## src/rtl/mem_arbiter_if.sv

```systemverilog
// Bus bundle for mem_arbiter: fetch port, data port and shared memory port.
// The slave view belongs to the arbiter; the master view to its environment
// (core requesters plus memory model).
interface mem_arbiter_if;
  // instruction-fetch requester
  logic        i_if_req;
  logic [31:0] i_if_addr;
  logic        o_if_ack;
  logic [31:0] o_if_rdata;

  // data (MEM stage) requester
  logic        i_dm_req;
  logic        i_dm_we;
  logic [31:0] i_dm_addr;
  logic [31:0] i_dm_wdata;
  logic [31:0] i_dm_wmask;
  logic        o_dm_ack;
  logic [31:0] o_dm_rdata;

  // shared single-ported memory
  logic        o_mem_req;
  logic        o_mem_we;
  logic [31:0] o_mem_addr;
  logic [31:0] o_mem_wdata;
  logic [31:0] o_mem_wmask;
  logic        i_mem_ack;
  logic [31:0] i_mem_rdata;

  modport slave (
    input  i_if_req, i_if_addr,
    output o_if_ack, o_if_rdata,
    input  i_dm_req, i_dm_we, i_dm_addr, i_dm_wdata, i_dm_wmask,
    output o_dm_ack, o_dm_rdata,
    output o_mem_req, o_mem_we, o_mem_addr, o_mem_wdata, o_mem_wmask,
    input  i_mem_ack, i_mem_rdata
  );

  modport master (
    output i_if_req, i_if_addr,
    input  o_if_ack, o_if_rdata,
    output i_dm_req, i_dm_we, i_dm_addr, i_dm_wdata, i_dm_wmask,
    input  o_dm_ack, o_dm_rdata,
    input  o_mem_req, o_mem_we, o_mem_addr, o_mem_wdata, o_mem_wmask,
    output i_mem_ack, i_mem_rdata
  );
endinterface

```

## src/rtl/mem_arbiter.sv

```systemverilog
// Two-requester arbiter sharing one single-ported memory between instruction
// fetch and data access. One outstanding transaction at a time; data wins
// contention unless fetch has been starved for STARVE_LIMIT data grants.
// Every output is a flop, so there is no combinational input-to-output path.
module mem_arbiter #(
  parameter int STARVE_LIMIT = 4  // 1..15
) (
  input  logic         i_clk,
  input  logic         i_rst_n,
  mem_arbiter_if.slave bus
);

  typedef enum logic [1:0] {
    IDLE = 2'd0,
    WAIT = 2'd1,
    DONE = 2'd2
  } state_t;

  typedef enum logic {
    OWN_IF = 1'b0,
    OWN_DM = 1'b1
  } owner_t;

  localparam logic [3:0] LIMIT = 4'(STARVE_LIMIT);

  state_t      state;
  state_t      state_next;
  owner_t      owner;
  logic [3:0]  starve_cnt;

  logic        grant_if;
  logic        grant_dm;
  logic        mem_done;

  logic        mem_req;
  logic        mem_we;
  logic [31:0] mem_addr;
  logic [31:0] mem_wdata;
  logic [31:0] mem_wmask;
  logic        if_ack;
  logic [31:0] if_rdata;
  logic        dm_ack;
  logic [31:0] dm_rdata;

  // Grant decision, only meaningful in IDLE: data first, fetch when starved.
  // NOTE: every always_comb output gets a default before any branch; a path
  // that leaves a signal unassigned would infer a latch.
  always_comb begin
    grant_dm = 1'b0;
    grant_if = 1'b0;
    if (state == IDLE) begin
      grant_dm = bus.i_dm_req && !(bus.i_if_req && (starve_cnt == LIMIT));
      grant_if = bus.i_if_req && !grant_dm;
    end
  end

  // The memory completion only counts while a transaction is outstanding.
  assign mem_done = (state == WAIT) && bus.i_mem_ack;

  // Next-state logic; DONE never looks at the requests so a requester that
  // drops its req the cycle after its ack is not granted twice.
  always_comb begin
    state_next = state;
    unique case (state)
      IDLE:    if (grant_if || grant_dm) state_next = WAIT;
      WAIT:    if (bus.i_mem_ack)        state_next = DONE;
      DONE:    state_next = IDLE;
      default: state_next = IDLE;
    endcase
  end

  // State register.
  // NOTE: sequential state uses non-blocking assignments so every flop
  // samples pre-edge values regardless of process ordering.
  always_ff @(posedge i_clk or negedge i_rst_n) begin
    if (!i_rst_n) state <= IDLE;
    else          state <= state_next;
  end

  // Memory request tracks WAIT; reset drops it at once, abandoning any
  // transaction in flight.
  always_ff @(posedge i_clk or negedge i_rst_n) begin
    if (!i_rst_n) mem_req <= 1'b0;
    else          mem_req <= (state_next == WAIT);
  end

  // Capture the grantee's payload and identity at the grant edge; held
  // unchanged until the next grant, so it is stable throughout WAIT.
  always_ff @(posedge i_clk or negedge i_rst_n) begin
    if (!i_rst_n) begin
      owner     <= OWN_IF;
      mem_we    <= 1'b0;
      mem_addr  <= '0;
      mem_wdata <= '0;
      mem_wmask <= '0;
    end else if (grant_if) begin
      owner     <= OWN_IF;
      mem_we    <= 1'b0;
      mem_addr  <= bus.i_if_addr;
      mem_wdata <= '0;
      mem_wmask <= '0;
    end else if (grant_dm) begin
      owner     <= OWN_DM;
      mem_we    <= bus.i_dm_we;
      mem_addr  <= bus.i_dm_addr;
      mem_wdata <= bus.i_dm_wdata;
      mem_wmask <= bus.i_dm_wmask;
    end
  end

  // Starvation counter: counts data grants made while fetch was waiting.
  always_ff @(posedge i_clk or negedge i_rst_n) begin
    if (!i_rst_n) begin
      starve_cnt <= '0;
    end else if (grant_if) begin
      starve_cnt <= '0;
    end else if (grant_dm) begin
      if (!bus.i_if_req)          starve_cnt <= '0;
      else if (starve_cnt != LIMIT) starve_cnt <= starve_cnt + 4'd1;
    end
  end

  // Requester acks pulse for the single DONE cycle following i_mem_ack.
  always_ff @(posedge i_clk or negedge i_rst_n) begin
    if (!i_rst_n) begin
      if_ack <= 1'b0;
      dm_ack <= 1'b0;
    end else begin
      if_ack <= mem_done && (owner == OWN_IF);
      dm_ack <= mem_done && (owner == OWN_DM);
    end
  end

  // Read data is latched into the grantee's register on completion and held.
  always_ff @(posedge i_clk or negedge i_rst_n) begin
    if (!i_rst_n) begin
      if_rdata <= '0;
      dm_rdata <= '0;
    end else if (mem_done) begin
      if (owner == OWN_IF) if_rdata <= bus.i_mem_rdata;
      else                 dm_rdata <= bus.i_mem_rdata;
    end
  end

  assign bus.o_mem_req   = mem_req;
  assign bus.o_mem_we    = mem_we;
  assign bus.o_mem_addr  = mem_addr;
  assign bus.o_mem_wdata = mem_wdata;
  assign bus.o_mem_wmask = mem_wmask;
  assign bus.o_if_ack    = if_ack;
  assign bus.o_if_rdata  = if_rdata;
  assign bus.o_dm_ack    = dm_ack;
  assign bus.o_dm_rdata  = dm_rdata;

endmodule
```

## src/flat_wrapper.sv

```systemverilog
// flat-port wrapper written by rule: the top's interface ports become plain ports
module mem_arbiter_flat 
#(
  parameter int STARVE_LIMIT = 4          
)
  (i_clk, i_rst_n, bus_i_if_req, bus_i_if_addr, bus_o_if_ack, bus_o_if_rdata, bus_i_dm_req, bus_i_dm_we, bus_i_dm_addr, bus_i_dm_wdata, bus_i_dm_wmask, bus_o_dm_ack, bus_o_dm_rdata, bus_o_mem_req, bus_o_mem_we, bus_o_mem_addr, bus_o_mem_wdata, bus_o_mem_wmask, bus_i_mem_ack, bus_i_mem_rdata);
  mem_arbiter_if bus_i ();
  input  logic i_clk;
  input  logic i_rst_n;
  input wire logic [$bits(bus_i.i_if_req)-1:0] bus_i_if_req;
  input wire logic [$bits(bus_i.i_if_addr)-1:0] bus_i_if_addr;
  output wire logic [$bits(bus_i.o_if_ack)-1:0] bus_o_if_ack;
  output wire logic [$bits(bus_i.o_if_rdata)-1:0] bus_o_if_rdata;
  input wire logic [$bits(bus_i.i_dm_req)-1:0] bus_i_dm_req;
  input wire logic [$bits(bus_i.i_dm_we)-1:0] bus_i_dm_we;
  input wire logic [$bits(bus_i.i_dm_addr)-1:0] bus_i_dm_addr;
  input wire logic [$bits(bus_i.i_dm_wdata)-1:0] bus_i_dm_wdata;
  input wire logic [$bits(bus_i.i_dm_wmask)-1:0] bus_i_dm_wmask;
  output wire logic [$bits(bus_i.o_dm_ack)-1:0] bus_o_dm_ack;
  output wire logic [$bits(bus_i.o_dm_rdata)-1:0] bus_o_dm_rdata;
  output wire logic [$bits(bus_i.o_mem_req)-1:0] bus_o_mem_req;
  output wire logic [$bits(bus_i.o_mem_we)-1:0] bus_o_mem_we;
  output wire logic [$bits(bus_i.o_mem_addr)-1:0] bus_o_mem_addr;
  output wire logic [$bits(bus_i.o_mem_wdata)-1:0] bus_o_mem_wdata;
  output wire logic [$bits(bus_i.o_mem_wmask)-1:0] bus_o_mem_wmask;
  input wire logic [$bits(bus_i.i_mem_ack)-1:0] bus_i_mem_ack;
  input wire logic [$bits(bus_i.i_mem_rdata)-1:0] bus_i_mem_rdata;
  assign bus_i.i_if_req = bus_i_if_req;
  assign bus_i.i_if_addr = bus_i_if_addr;
  assign bus_o_if_ack = bus_i.o_if_ack;
  assign bus_o_if_rdata = bus_i.o_if_rdata;
  assign bus_i.i_dm_req = bus_i_dm_req;
  assign bus_i.i_dm_we = bus_i_dm_we;
  assign bus_i.i_dm_addr = bus_i_dm_addr;
  assign bus_i.i_dm_wdata = bus_i_dm_wdata;
  assign bus_i.i_dm_wmask = bus_i_dm_wmask;
  assign bus_o_dm_ack = bus_i.o_dm_ack;
  assign bus_o_dm_rdata = bus_i.o_dm_rdata;
  assign bus_o_mem_req = bus_i.o_mem_req;
  assign bus_o_mem_we = bus_i.o_mem_we;
  assign bus_o_mem_addr = bus_i.o_mem_addr;
  assign bus_o_mem_wdata = bus_i.o_mem_wdata;
  assign bus_o_mem_wmask = bus_i.o_mem_wmask;
  assign bus_i.i_mem_ack = bus_i_mem_ack;
  assign bus_i.i_mem_rdata = bus_i_mem_rdata;
  mem_arbiter #(.STARVE_LIMIT(STARVE_LIMIT)) u_core (.i_clk(i_clk), .i_rst_n(i_rst_n), .bus(bus_i));
endmodule
```

## config.mk

```make
export PLATFORM = asap7
export DESIGN_NAME = mem_arbiter_flat
export DESIGN_NICKNAME = d
export VERILOG_FILES = /design/src/rtl/mem_arbiter_if.sv /design/src/rtl/mem_arbiter.sv /design/src/flat_wrapper.sv
export SDC_FILE = /design/constraint.sdc
export NUM_CORES = 1
export LEC_CHECK = 0
export BUFFER_PORTS_ARGS = -buffer_cell BUFx2_ASAP7_75t_R
export CAP_MARGIN = 10
export CORE_MARGIN = 1.5
export CORE_UTILIZATION = 50
export CORNER = TC
export DETAILED_ROUTE_END_ITERATION = 10
export GPL_ROUTABILITY_DRIVEN = 0
export MAX_ROUTING_LAYER = M5
export PLACE_DENSITY = 0.89
export SYNTH_ARGS = -nofsm -noshare
export SYNTH_HDL_FRONTEND = slang
export SYNTH_SLANG_ARGS = --single-unit
```

## constraint.sdc

```tcl
# times in ps, capacitances in fF
create_clock -name i_clk -period 330 [get_ports i_clk]
set_clock_uncertainty 20 [all_clocks]
set_input_delay 82.5 -clock i_clk [delete_from_list [all_inputs] [get_ports i_clk]]
set_output_delay 82.5 -clock i_clk [all_outputs]
set_load 5 [all_outputs]
```

==> results of run 1 <==
worst max-delay path, delay by kind of cell, from the launching register on:
kind | cells | cell delay, ps
DFF | 1 | 81
buffers and inverters | 2 | 50
layout make-up:
type	count	share of cell area, %
sequential	170	41.5
timing repair buffer	476	23.1
multi-input combinational	288	19.2
inverter	206	5.83
tie	170	4.79
clock buffer	21	2.53
tap	108	2.03
clock inverter	11	0.940
per-layer routing:
layer / vias up / share of wire [%] / track usage [%] / routed length, um
M7: - / 0 / - / 0
M6: 0 / 0 / - / 0
M5: 0 / 7.5 / 5.60 / 232
M4: 225 / 12 / 3.71 / 371
M3: 944 / 51 / 23.8 / 1580
M2: 4932 / 30 / 23.1 / 931
M1: 3342 / - / - / -
where the power goes:
part | switching, W | total (W) | internal [W]
sequential | 0.000151 | 0.00113 | 0.000982
clock | 0.000244 | 0.000505 | 0.000261
combinational | 0.00106 | 0.00174 | 0.000684
total | 0.00145 | 0.00338 | 0.00193
placed cells by master, fill, tap and decap left out, types with 5 or more instances in the layout:
master,netlist,final
INVx1_ASAP7_75t_R,204,204
AND2x2_ASAP7_75t_R,32,32
AO32x1_ASAP7_75t_R,62,62
BUFx6f_ASAP7_75t_R,12,9
BUFx3_ASAP7_75t_R,10,6
AOI22x1_ASAP7_75t_R,32,32
DFFASRHQNx1_ASAP7_75t_R,170,170
AND3x1_ASAP7_75t_R,5,5
NOR2x1_ASAP7_75t_R,33,33
TIEHIx1_ASAP7_75t_R,1,170
BUFx10_ASAP7_75t_R,0,18
AO21x1_ASAP7_75t_R,65,65
OA21x2_ASAP7_75t_R,36,36
BUFx2_ASAP7_75t_R,19,461
cell usage after synthesis:
library cell | instances | area share [%]
AND4x2_ASAP7_75t_R | 1 | 0.11
AND2x2_ASAP7_75t_R | 32 | 2.6
OR4x1_ASAP7_75t_R | 1 | 0.094
AOI21x1_ASAP7_75t_R | 1 | 0.11
OR3x1_ASAP7_75t_R | 3 | 0.24
BUFx12f_ASAP7_75t_R | 2 | 0.48
BUFx4f_ASAP7_75t_R | 4 | 0.43
BUFx6f_ASAP7_75t_R | 12 | 1.6
AO32x1_ASAP7_75t_R | 62 | 6.7
INVx2_ASAP7_75t_R | 2 | 0.11
OA21x2_ASAP7_75t_R | 36 | 3.4
AOI22x1_ASAP7_75t_R | 32 | 4.3
BUFx3_ASAP7_75t_R | 10 | 0.81
BUFx2_ASAP7_75t_R | 19 | 1.3
AND4x1_ASAP7_75t_R | 4 | 0.38
INVx1_ASAP7_75t_R | 204 | 8.2
DFFASRHQNx1_ASAP7_75t_R | 170 | 59
NOR2x1_ASAP7_75t_R | 33 | 2.7
AO32x2_ASAP7_75t_R | 3 | 0.36
OA31x2_ASAP7_75t_R | 1 | 0.20
NAND2x1_ASAP7_75t_R | 4 | 0.32
AO21x1_ASAP7_75t_R | 65 | 5.2
OR2x2_ASAP7_75t_R | 3 | 0.24
OAI21x1_ASAP7_75t_R | 2 | 0.22
TIEHIx1_ASAP7_75t_R | 1 | 0.040
AND3x1_ASAP7_75t_R | 5 | 0.40
kinds of logic after synthesis:
family | count (synthesis) | share of synthesized area, %
buf+inv | 253 | 13.0
compound gates | 202 | 20.5
flops | 170 | 59.5
simple gates | 86 | 7.04
other cells | 1 | 0.0404
state kept, by name, indices dropped and copies added (netlist names):
register,cells
u_core.bus.o_dm_ack,1
u_core.bus.o_dm_rdata,32
u_core.bus.o_if_ack,1
u_core.bus.o_if_rdata,32
u_core.bus.o_mem_addr,32
u_core.bus.o_mem_wdata,32
u_core.bus.o_mem_we,1
u_core.bus.o_mem_wmask,32
u_core.owner,1
u_core.starve_cnt,4
u_core.state,2
timing repair:
| item | in CTS | in global routing |
|---|---|---|
| endpoints found under the setup margin | 0 | 0 |
| hold buffers | 112 | 19 |
| endpoints found under the hold margin | 167 | 20 |
worst max-delay path by stage:
stage,slack (ps),start,endpoint
after floorplan,66,bus_i_if_req,u_core.bus.o_mem_addr[12]
after global placement,30,bus_i_if_req,u_core.bus.o_mem_addr[30]
after detailed placement,24,bus_i_if_req,u_core.bus.o_mem_addr[30]
after CTS,8,u_core.state[0],bus_o_mem_req
after global routing,0.8,u_core.state[0],bus_o_mem_req
final,12,u_core.state[0],bus_o_mem_req
stage by stage:
stage	total power [W]	util, %	std cells	worst slack (ps)	hold slack (ps)
final	0.00338	72.4	1450	11.6	7.06
after global routing	0.00347	72.4	1450	0.751	3.30
after CTS	0.00336	71.8	1431	8.00	0.0232
after detailed placement	0.00284	65.5	1287	24.3	48.0
after global placement	0.00281	65.5	1287	30.1	47.4
after floorplan	0.00241	-	881	66.0	41.3
==> metrics.txt, run 1 <==
# TYPE chip_impl_metric gauge
chip_impl_info{name="outcome",value="finished, final reports clean"} 1
chip_impl_metric{name="floorplan.core_area",unit="um2"} 214
chip_impl_metric{name="power.density_cell_area",unit="nW/um2"} 21800
chip_impl_metric{name="post_dp_cell_area",unit="um2"} 140
chip_impl_metric{name="drv.max_cap_violation_count",unit=""} 0
chip_impl_metric{name="vias",unit=""} 9443
chip_impl_metric{name="die-width",unit="um"} 17.7
chip_impl_info{name="tritoncts",value="built"} 1
chip_impl_metric{name="first_global_vias",unit=""} 8957
chip_impl_metric{name="hold_violations",unit=""} 0
chip_impl_metric{name="number_of_instances_in_the_synthesized_netlist",unit=""} 712
chip_impl_metric{name="detail_route.first_pass.iterations",unit=""} 4
chip_impl_metric{name="post_drt_antenna_nets",unit=""} 0
chip_impl_metric{name="synthesis.area",unit="um2"} 108
chip_impl_metric{name="n_antenna_cell",unit=""} 0
chip_impl_metric{name="power_leakage",unit="nW"} 102
chip_impl_metric{name="grt_start_max_net_pins",unit=""} 74
chip_impl_metric{name="drt-total-wl",unit="um"} 3110
chip_impl_metric{name="fin_nets",unit=""} 1495
chip_impl_metric{name="final_cell_area",unit="um2"} 155
chip_impl_metric{name="shortest_clock_period_the_worst_path_allows_after_layout",unit="ps"} 318
chip_impl_metric{name="floorplan.rows",unit=""} 54
chip_impl_metric{name="max_transition_margin",unit="%"} 50.8
chip_impl_metric{name="clk_sink_count",unit=""} 170
chip_impl_metric{name="boundaryPins",unit=""} 330
chip_impl_metric{name="start_util",unit="%"} 50.6
chip_impl_metric{name="dp.final_hpwl",unit="um"} 2130
chip_impl_info{name="crit_path_cell_trace",value="INVx2, BUFx2"} 1
chip_impl_metric{name="fillers",unit=""} 888
chip_impl_info{name="worstSetupEndpointType",value="output port"} 1
chip_impl_metric{name="drc_errors",unit=""} 0
chip_impl_metric{name="drv_slew",unit=""} 0
chip_impl_metric{name="max_buffers_root_to_sink",unit=""} 2
chip_impl_info{name="crit-reg2reg-capture",value="u_core.bus.o_if_rdata[6]"} 1
chip_impl_info{name="category_of_the_worst_setup_path_launch_point",value="flip-flop"} 1
chip_impl_metric{name="timing.fmax",unit="MHz"} 3140
chip_impl_metric{name="crit_fanout",unit=""} 6
chip_impl_metric{name="synthToLayoutAreaGrowth",unit="%"} 43.1
chip_impl_metric{name="die_area",unit="um2"} 314
chip_impl_info{name="cts-root-buf",value="BUFx4_ASAP7_75t_R"} 1
chip_impl_metric{name="global_route.overflow_total",unit=""} 0
chip_impl_metric{name="synth-seq-cells",unit=""} 170
chip_impl_metric{name="dieHeight",unit="um"} 17.7
chip_impl_metric{name="drtIter0Drc",unit=""} 156
chip_impl_metric{name="critical_path_s_largest_stage_delay",unit="ps"} 81
chip_impl_metric{name="setup.reg_to_reg.worst_slack",unit="ps"} 17
chip_impl_metric{name="cp_data_arrival_time",unit="ps"} 216
chip_impl_info{name="critical_path.slowest_cell",value="DFFASRHQNx1_ASAP7_75t_R"} 1
chip_impl_metric{name="gr-usage-all-layers",unit="%"} 14.9
chip_impl_metric{name="io_buffers",unit=""} 329
chip_impl_metric{name="critical_path_required",unit="ps"} 228
chip_impl_metric{name="yosysWarnings",unit=""} 1
chip_impl_metric{name="multi_input_comb_area",unit="um2"} 29.8
chip_impl_metric{name="cts-buffers-inserted",unit=""} 17
chip_impl_metric{name="wire_length_of_the_first_global_routing_pass",unit="um"} 4680
chip_impl_metric{name="period_share",unit="%"} 96.5
chip_impl_metric{name="post_cts_resized",unit=""} 0
chip_impl_info{name="worstReg2RegStart",value="u_core.state[0]"} 1
chip_impl_metric{name="r2r_cells",unit=""} 5
chip_impl_metric{name="vdd_drop_max",unit="V"} 0.00753
chip_impl_metric{name="clk_pin_slew",unit="ps"} 18
chip_impl_info{name="rsz_0062_raised_after_global_routing",value="no"} 1
chip_impl_info{name="timing.setup.critical_path_class",value="reg -> out"} 1
chip_impl_metric{name="final-setup-viol-count",unit=""} 0
chip_impl_info{name="hold_path_class",value="in -> async"} 1
chip_impl_metric{name="clk_latency",unit="ps"} 83
chip_impl_metric{name="drive_above_1_share",unit="%"} 43.7
chip_impl_metric{name="ff_latch_area",unit="um2"} 64.4
chip_impl_metric{name="ys_seq_area_share",unit="%"} 59.5
chip_impl_metric{name="syn-mean-instance-area",unit="um2"} 0.152
chip_impl_metric{name="routedWlPerCell",unit="um"} 2.15
chip_impl_metric{name="ctsHtreeMaxLevel",unit=""} 4
chip_impl_metric{name="setup_total_negative_slack",unit="ps"} 0
chip_impl_metric{name="vias_per_cell",unit=""} 6.51
chip_impl_metric{name="yosysUniqueCellTypes",unit=""} 26
chip_impl_metric{name="tightest_slew",unit="ps"} 157
chip_impl_metric{name="post-cts-setup-buffer-count",unit=""} 0
Power figures use the tool's default switching activity.
==> inputs of run 2 (changes only) <==
--- a/config.mk
+++ b/config.mk
@@ -14,6 +14,7 @@
 export GPL_ROUTABILITY_DRIVEN = 0
 export MAX_ROUTING_LAYER = M5
 export PLACE_DENSITY = 0.89
+export REMOVE_ABC_BUFFERS = 1
 export SYNTH_ARGS = -nofsm -noshare
 export SYNTH_HDL_FRONTEND = slang
 export SYNTH_SLANG_ARGS = --single-unit
==> run 2 against run 1 <==
Effect of this change: critical path type unchanged; largest power group unchanged; critical path depth unchanged; final cell count decreased by 0.14%; sequential power about the same; sequential cell count unchanged; non-clock buffer count decreased by 1; clock-buffer cell count decreased by 2.
==> metrics.txt, run 2 (same netlist as run 1, synthesis figures left out) <==
# TYPE chip_impl_metric gauge
chip_impl_metric{name="setup_total_negative_slack",unit="ps"} 0
chip_impl_info{name="crit-reg2reg-capture",value="u_core.bus.o_mem_wmask[16]"} 1
chip_impl_metric{name="post_cts_resized",unit=""} 0
chip_impl_metric{name="finalCoreUtilization",unit="%"} 72.2
chip_impl_metric{name="power_switching",unit="W"} 0.00145
chip_impl_metric{name="power_leakage",unit="nW"} 101
chip_impl_info{name="outcome",value="finished, final reports clean"} 1
chip_impl_metric{name="drv.max_cap_violation_count",unit=""} 0
chip_impl_metric{name="p_int",unit="W"} 0.00190
chip_impl_metric{name="m3_wirelength",unit="um"} 1570
chip_impl_metric{name="detail_route.first_pass.iterations",unit=""} 4
chip_impl_metric{name="start_util",unit="%"} 50.6
chip_impl_metric{name="dieHeight",unit="um"} 17.7
chip_impl_metric{name="setup.reg_to_reg.worst_slack",unit="ps"} 14
chip_impl_metric{name="cts_hold_repair.buffers",unit=""} 115
chip_impl_info{name="cts-root-buf",value="BUFx4_ASAP7_75t_R"} 1
chip_impl_metric{name="vias",unit=""} 9260
chip_impl_metric{name="wire_length_of_the_first_global_routing_pass",unit="um"} 4670
chip_impl_metric{name="clk_pin_slew",unit="ps"} 17
chip_impl_info{name="worst_hold_startpoint",value="bus_i_dm_wmask[29]"} 1
chip_impl_metric{name="drt-total-wl",unit="um"} 3060
chip_impl_metric{name="vdd_drop_max",unit="V"} 0.00735
chip_impl_metric{name="detail_route.wirelength.m2",unit="um"} 887
chip_impl_metric{name="drc_errors",unit=""} 0
chip_impl_metric{name="switching_share",unit="%"} 43.2
chip_impl_metric{name="post-cts-setup-buffer-count",unit=""} 0
chip_impl_metric{name="post_drt_antenna_nets",unit=""} 0
chip_impl_metric{name="power.clock.fraction",unit="%"} 14.3
chip_impl_metric{name="n_antenna_cell",unit=""} 0
chip_impl_metric{name="seq_power_share",unit="%"} 33.7
chip_impl_metric{name="floorplan.rows",unit=""} 54
chip_impl_metric{name="p_comb_share",unit="%"} 51.9
chip_impl_metric{name="critical_path_required",unit="ps"} 228
chip_impl_metric{name="vias_per_cell",unit=""} 6.40
chip_impl_metric{name="fin_nets",unit=""} 1494
chip_impl_info{name="timing.setup.critical_path_class",value="reg -> out"} 1
chip_impl_metric{name="clk_latency",unit="ps"} 84
chip_impl_metric{name="placedCellCount",unit=""} 1288
chip_impl_info{name="critical_path.slowest_cell",value="DFFASRHQNx1_ASAP7_75t_R"} 1
chip_impl_info{name="rsz_0062_raised_after_global_routing",value="no"} 1
chip_impl_metric{name="first_global_vias",unit=""} 8775
chip_impl_metric{name="max_transition_margin",unit="%"} 46.0
chip_impl_metric{name="critical_path_s_largest_stage_delay",unit="ps"} 80
chip_impl_metric{name="cp_num_buf_inv",unit=""} 2
chip_impl_metric{name="synthToLayoutAreaGrowth",unit="%"} 42.6
chip_impl_info{name="worstSetupEndpointType",value="output port"} 1
chip_impl_metric{name="gr-usage-all-layers",unit="%"} 15.0
chip_impl_metric{name="floorplan.core_area",unit="um2"} 214
chip_impl_metric{name="cts-buffers-inserted",unit=""} 17
chip_impl_metric{name="clk_sink_count",unit=""} 170
chip_impl_info{name="leading_cell_types_in_the_layout_fill_and_taps_excluded",value="BUFx2_ASAP7_75t_R, INVx1_ASAP7_75t_R, DFFASRHQNx1_ASAP7_75t_R, TIEHIx1_ASAP7_75t_R, AO21x1_ASAP7_75t_R"} 1
chip_impl_info{name="category_of_the_worst_setup_path_launch_point",value="flip-flop"} 1
chip_impl_info{name="tritoncts",value="built"} 1
chip_impl_metric{name="post_dp_cell_area",unit="um2"} 140
chip_impl_metric{name="final_cell_area",unit="um2"} 155
chip_impl_metric{name="routedWlPerCell",unit="um"} 2.11
chip_impl_metric{name="shortest_clock_period_the_worst_path_allows_after_layout",unit="ps"} 318
chip_impl_metric{name="boundaryPins",unit=""} 330
chip_impl_info{name="min_delay_worst_endpoint",value="u_core.bus.o_mem_wmask[29]"} 1
chip_impl_metric{name="finalHoldWorstSlack",unit="ps"} 6.03
chip_impl_metric{name="drtIter0Drc",unit=""} 305
chip_impl_metric{name="io_buffers",unit=""} 329
chip_impl_metric{name="min_path_cells",unit=""} 2
chip_impl_metric{name="final-instance-count-excl-fill",unit=""} 1448
chip_impl_metric{name="grt_start_max_net_pins",unit=""} 74
chip_impl_metric{name="drv_slew",unit=""} 0
chip_impl_info{name="critPathTopFamily",value="flip-flops"} 1
chip_impl_metric{name="crit_fanout",unit=""} 6
chip_impl_metric{name="die_area",unit="um2"} 314
chip_impl_info{name="crit_path_cell_trace",value="INVx2, BUFx2"} 1
chip_impl_metric{name="hold_violations",unit=""} 0
chip_impl_metric{name="tightest_slew",unit="ps"} 173
chip_impl_metric{name="die-width",unit="um"} 17.7
chip_impl_metric{name="global_route.overflow_total",unit=""} 0
chip_impl_metric{name="timing.fmax",unit="MHz"} 3150
chip_impl_info{name="worstReg2RegStart",value="u_core.state[0]"} 1
chip_impl_metric{name="cp_data_arrival_time",unit="ps"} 215
chip_impl_metric{name="routed-wl-m4",unit="um"} 342
chip_impl_metric{name="final-setup-viol-count",unit=""} 0
chip_impl_metric{name="power.density_cell_area",unit="nW/um2"} 21700
chip_impl_metric{name="r2r_cells",unit=""} 4
chip_impl_info{name="hold_path_class",value="in -> reg"} 1
chip_impl_metric{name="ctsHtreeMaxLevel",unit=""} 4
chip_impl_info{name="mostFrequentLayoutCell",value="BUFx2_ASAP7_75t_R"} 1
chip_impl_metric{name="period_share",unit="%"} 96.3
chip_impl_metric{name="max_buffers_root_to_sink",unit=""} 2
chip_impl_metric{name="dp.final_hpwl",unit="um"} 2140
chip_impl_metric{name="drive_above_1_share",unit="%"} 43.6
run 2: how the worst max path moves through the flow:
stage                                       to            start  cells past startpoint
finish                           bus_o_mem_req  u_core.state[0]                      2
floorplan           u_core.bus.o_mem_wmask[28]  u_core.state[0]                      3
CTS                              bus_o_mem_req  u_core.state[0]                      2
global placement     u_core.bus.o_mem_addr[30]     bus_i_if_req                      6
global route                     bus_o_mem_req  u_core.state[0]                      2
detailed placement    u_core.bus.o_mem_addr[8]     bus_i_if_req                      6
run 2: metrics by stage:
stage | setup WS [ps] | total power, W
2_1_floorplan | -212 | 0.00235
3_3_place_gp | 28.1 | 0.00281
3_5_place_dp | 23.8 | 0.00284
4_1_cts | 11.2 | 0.00334
5_1_grt | 2.41 | 0.00345
6_report | 12.2 | 0.00335
run 2: final cells by class:
type | instances | area (um2)
Tie cell | 170 | 7.44
Multi-Input combinational cell | 288 | 29.8
Tap cell | 108 | 3.15
Inverter | 206 | 9.04
Timing Repair Buffer | 475 | 35.5
Clock buffer | 19 | 3.51
Fill cell | 935 | 59.6
Clock inverter | 12 | 1.55
Sequential cell | 170 | 64.4
run 2: layer usage:
| layer | share of wire (%) | GRT usage, % | vias to the layer above |
|---|---|---|---|
| M6 | 0 | - | 0 |
| M2 | 29 | 22.3 | 4832 |
| M1 | - | - | 3339 |
| M5 | 8.4 | 5.94 | 0 |
| M3 | 51 | 24.1 | 837 |
| M7 | 0 | - | - |
| M4 | 11 | 3.97 | 252 |
run 2: power groups by stage:
| stage | clock network, W | logic (W) | registers (W) |
|---|---|---|---|
| after CTS | 0.000482 | 0.00173 | 0.00113 |
| after floorplan | 0 | 0.00123 | 0.00112 |
| after detailed placement | 0 | 0.00170 | 0.00114 |
| after global routing | 0.000501 | 0.00180 | 0.00114 |
| after global placement | 0 | 0.00168 | 0.00114 |
| final | 0.000480 | 0.00174 | 0.00113 |
==> inputs of run 3 (changes only) <==
--- a/config.mk
+++ b/config.mk
@@ -8,12 +8,13 @@
 export BUFFER_PORTS_ARGS = -buffer_cell BUFx2_ASAP7_75t_R
 export CAP_MARGIN = 10
 export CORE_MARGIN = 1.5
-export CORE_UTILIZATION = 50
+export CORE_UTILIZATION = 52
 export CORNER = TC
+export CTS_BUF_LIST = BUFx4_ASAP7_75t_R
 export DETAILED_ROUTE_END_ITERATION = 10
 export GPL_ROUTABILITY_DRIVEN = 0
 export MAX_ROUTING_LAYER = M5
-export PLACE_DENSITY = 0.89
+export PLACE_DENSITY = 0.92
 export REMOVE_ABC_BUFFERS = 1
 export SYNTH_ARGS = -nofsm -noshare
 export SYNTH_HDL_FRONTEND = slang
==> run 3 against run 2 <==
Effect of this change: power shrank 3.7%; non-clock buffer count shrank 4; worst setup slack lost 1.3 ps; critical path depth grew 3; clock-buffer cell count shrank 1; largest cell class unchanged; highest routed layer unchanged.
==> metrics.txt, run 3 (same netlist as run 1, synthesis figures left out) <==
# TYPE chip_impl_metric gauge
chip_impl_metric{name="start_util",unit="%"} 52.5
chip_impl_info{name="worst_hold_startpoint",value="bus_i_dm_wdata[10]"} 1
chip_impl_metric{name="crit_fanout",unit=""} 75
chip_impl_metric{name="ctsHtreeMaxLevel",unit=""} 4
chip_impl_metric{name="fillers",unit=""} 820
chip_impl_info{name="category_of_the_worst_setup_path_launch_point",value="flip-flop"} 1
chip_impl_metric{name="drv.max_cap_violation_count",unit=""} 0
chip_impl_info{name="rsz_0062_raised_after_global_routing",value="no"} 1
chip_impl_metric{name="tightest_slew",unit="ps"} 232
chip_impl_info{name="tritoncts",value="built"} 1
chip_impl_metric{name="grt_start_max_net_pins",unit=""} 76
chip_impl_metric{name="fin_nets",unit=""} 1490
chip_impl_metric{name="p_comb_share",unit="%"} 54.0
chip_impl_info{name="timing.setup.critical_path_class",value="reg -> reg"} 1
chip_impl_metric{name="critical_path_required",unit="ps"} 368
chip_impl_metric{name="multi_input_comb_area",unit="um2"} 29.8
chip_impl_metric{name="timing.fmax",unit="MHz"} 3130
chip_impl_metric{name="detail_route.first_pass.iterations",unit=""} 6
chip_impl_metric{name="vias_per_cell",unit=""} 6.38
chip_impl_metric{name="drtIter0Drc",unit=""} 187
chip_impl_metric{name="drc_errors",unit=""} 0
chip_impl_metric{name="floorplan.core_area",unit="um2"} 206
chip_impl_metric{name="post_dp_cell_area",unit="um2"} 140
chip_impl_metric{name="routedWlPerCell",unit="um"} 2.08
chip_impl_metric{name="post_drt_antenna_nets",unit=""} 0
chip_impl_metric{name="final-setup-viol-count",unit=""} 0
chip_impl_metric{name="die_area",unit="um2"} 304
chip_impl_metric{name="cp_data_arrival_time",unit="ps"} 357
chip_impl_metric{name="switching_share",unit="%"} 44.6
chip_impl_metric{name="min_path_cells",unit=""} 2
chip_impl_info{name="outcome",value="finished, final reports clean"} 1
chip_impl_metric{name="vias",unit=""} 9207
chip_impl_metric{name="r2r_cells",unit=""} 5
chip_impl_info{name="mostFrequentLayoutCell",value="BUFx2_ASAP7_75t_R"} 1
chip_impl_metric{name="dp.final_hpwl",unit="um"} 2130
chip_impl_metric{name="power.density_cell_area",unit="nW/um2"} 21100
chip_impl_info{name="cts-root-buf",value="BUFx4_ASAP7_75t_R"} 1
chip_impl_metric{name="clk_sink_count",unit=""} 170
chip_impl_metric{name="dieHeight",unit="um"} 17.4
chip_impl_metric{name="power.clock.fraction",unit="%"} 11.2
chip_impl_metric{name="max_transition_margin",unit="%"} 27.7
chip_impl_metric{name="n_antenna_cell",unit=""} 0
chip_impl_metric{name="power_leakage",unit="nW"} 97.8
chip_impl_metric{name="ff_latch_area",unit="um2"} 64.4
chip_impl_metric{name="floorplan.rows",unit=""} 53
chip_impl_metric{name="boundaryPins",unit=""} 330
chip_impl_metric{name="shortest_clock_period_the_worst_path_allows_after_layout",unit="ps"} 319
chip_impl_metric{name="post-cts-setup-buffer-count",unit=""} 0
chip_impl_metric{name="drt-total-wl",unit="um"} 3000
chip_impl_metric{name="drv_slew",unit=""} 0
chip_impl_info{name="worstReg2RegStart",value="u_core.state[0]"} 1
chip_impl_metric{name="io_buffers",unit=""} 329
chip_impl_info{name="min_delay_worst_endpoint",value="u_core.bus.o_mem_wdata[10]"} 1
chip_impl_metric{name="setup.reg_to_reg.worst_slack",unit="ps"} 11
chip_impl_metric{name="first_global_vias",unit=""} 8180
chip_impl_metric{name="wire_length_of_the_first_global_routing_pass",unit="um"} 4190
chip_impl_metric{name="seq_power_share",unit="%"} 34.8
chip_impl_info{name="crit-reg2reg-capture",value="u_core.bus.o_mem_addr[8]"} 1
chip_impl_metric{name="clk_pin_slew",unit="ps"} 28
chip_impl_metric{name="hold_violations",unit=""} 0
chip_impl_metric{name="drive_above_1_share",unit="%"} 43.5
chip_impl_metric{name="p_total",unit="W"} 0.00323
chip_impl_metric{name="gr-usage-all-layers",unit="%"} 14.1
chip_impl_info{name="leading_cell_types_in_the_layout_fill_and_taps_excluded",value="BUFx2_ASAP7_75t_R, INVx1_ASAP7_75t_R, DFFASRHQNx1_ASAP7_75t_R, TIEHIx1_ASAP7_75t_R, AO21x1_ASAP7_75t_R"} 1
chip_impl_metric{name="clk_latency",unit="ps"} 78
chip_impl_metric{name="period_share",unit="%"} 96.7
chip_impl_metric{name="max_buffers_root_to_sink",unit=""} 2
chip_impl_metric{name="synthToLayoutAreaGrowth",unit="%"} 41.4
chip_impl_metric{name="global_route.overflow_total",unit=""} 0
chip_impl_metric{name="p_int",unit="W"} 0.00179
chip_impl_info{name="hold_path_class",value="in -> reg"} 1
chip_impl_metric{name="power_switching",unit="W"} 0.00144
chip_impl_metric{name="vdd_drop_max",unit="V"} 0.00577
chip_impl_metric{name="die-width",unit="um"} 17.4
chip_impl_metric{name="finalHoldWorstSlack",unit="ps"} 7.43
chip_impl_metric{name="final_cell_area",unit="um2"} 153
chip_impl_metric{name="cts-buffers-inserted",unit=""} 17
chip_impl_info{name="worstSetupEndpointType",value="flip-flop"} 1
[run 3: area by class of cell]
cell class | instances | area share (%)
Multi-Input combinational cell | 288 | 19.5
Clock buffer | 18 | 1.20
Inverter | 206 | 5.90
Tie cell | 170 | 4.85
Sequential cell | 170 | 42.1
Tap cell | 106 | 2.02
Timing Repair Buffer | 471 | 23.0
Clock inverter | 14 | 1.46
[run 3: per-layer routing]
layer	track usage, %	vias up	routed length [um]
M6	-	0	0
M5	6.55	0	254
M1	-	3332	-
M3	21.5	940	1540
M4	3.79	256	384
M7	-	-	0
M2	21.6	4679	818
[run 3: critical path, stage by stage, from the launching register on]
cell                     delay, ps
DFFASRHQNx1_ASAP7_75t_R         80
AND2x2_ASAP7_75t_R              33
OAI21x1_ASAP7_75t_R             18
BUFx24_ASAP7_75t_R              34
AOI22x1_ASAP7_75t_R             36
OA21x2_ASAP7_75t_R              28
[run 3: stage by stage]
stage / utilization [%] / instances / setup TNS [ps] / setup WS [ps]
after floorplan: - / 834 / -23922 / -212
after global placement: 67.8 / 1285 / 0 / 11.2
final: 74.3 / 1443 / 0 / 10.8
after CTS: 70.1 / 1325 / 0 / 15.6
after global routing: 74.3 / 1443 / 0 / 7.62
after detailed placement: 67.8 / 1285 / 0 / 10.5
[run 3: power by group through the flow]
stage / sequential, W / combinational [W] / clock, W
4_1_cts: 0.00112 / 0.00171 / 0.000362
2_1_floorplan: 0.00112 / 0.00123 / 0
3_5_place_dp: 0.00114 / 0.00171 / 0
3_3_place_gp: 0.00113 / 0.00168 / 0
5_1_grt: 0.00114 / 0.00180 / 0.000377
6_report: 0.00112 / 0.00174 / 0.000360
[run 3: repair_timing]
action,CTS,global route
hold buffers,8,118
gates resized for setup,0,0
hold endpoints to repair,32,140
[run 3: worst max-delay path by stage]
stage                               startpoint                          to  slack, ps  cells past startpoint
after floorplan                u_core.state[0]  u_core.bus.o_mem_wmask[28]       -212                      3
final                          u_core.state[0]    u_core.bus.o_mem_addr[8]         11                      5
after CTS                      u_core.state[0]               bus_o_mem_req         16                      2
after global placement            bus_i_dm_req    u_core.bus.o_mem_addr[9]         11                      4
after detailed placement          bus_i_dm_req    u_core.bus.o_mem_addr[9]         11                      4
after global routing      u_core.starve_cnt[2]   u_core.bus.o_mem_addr[16]          8                      4
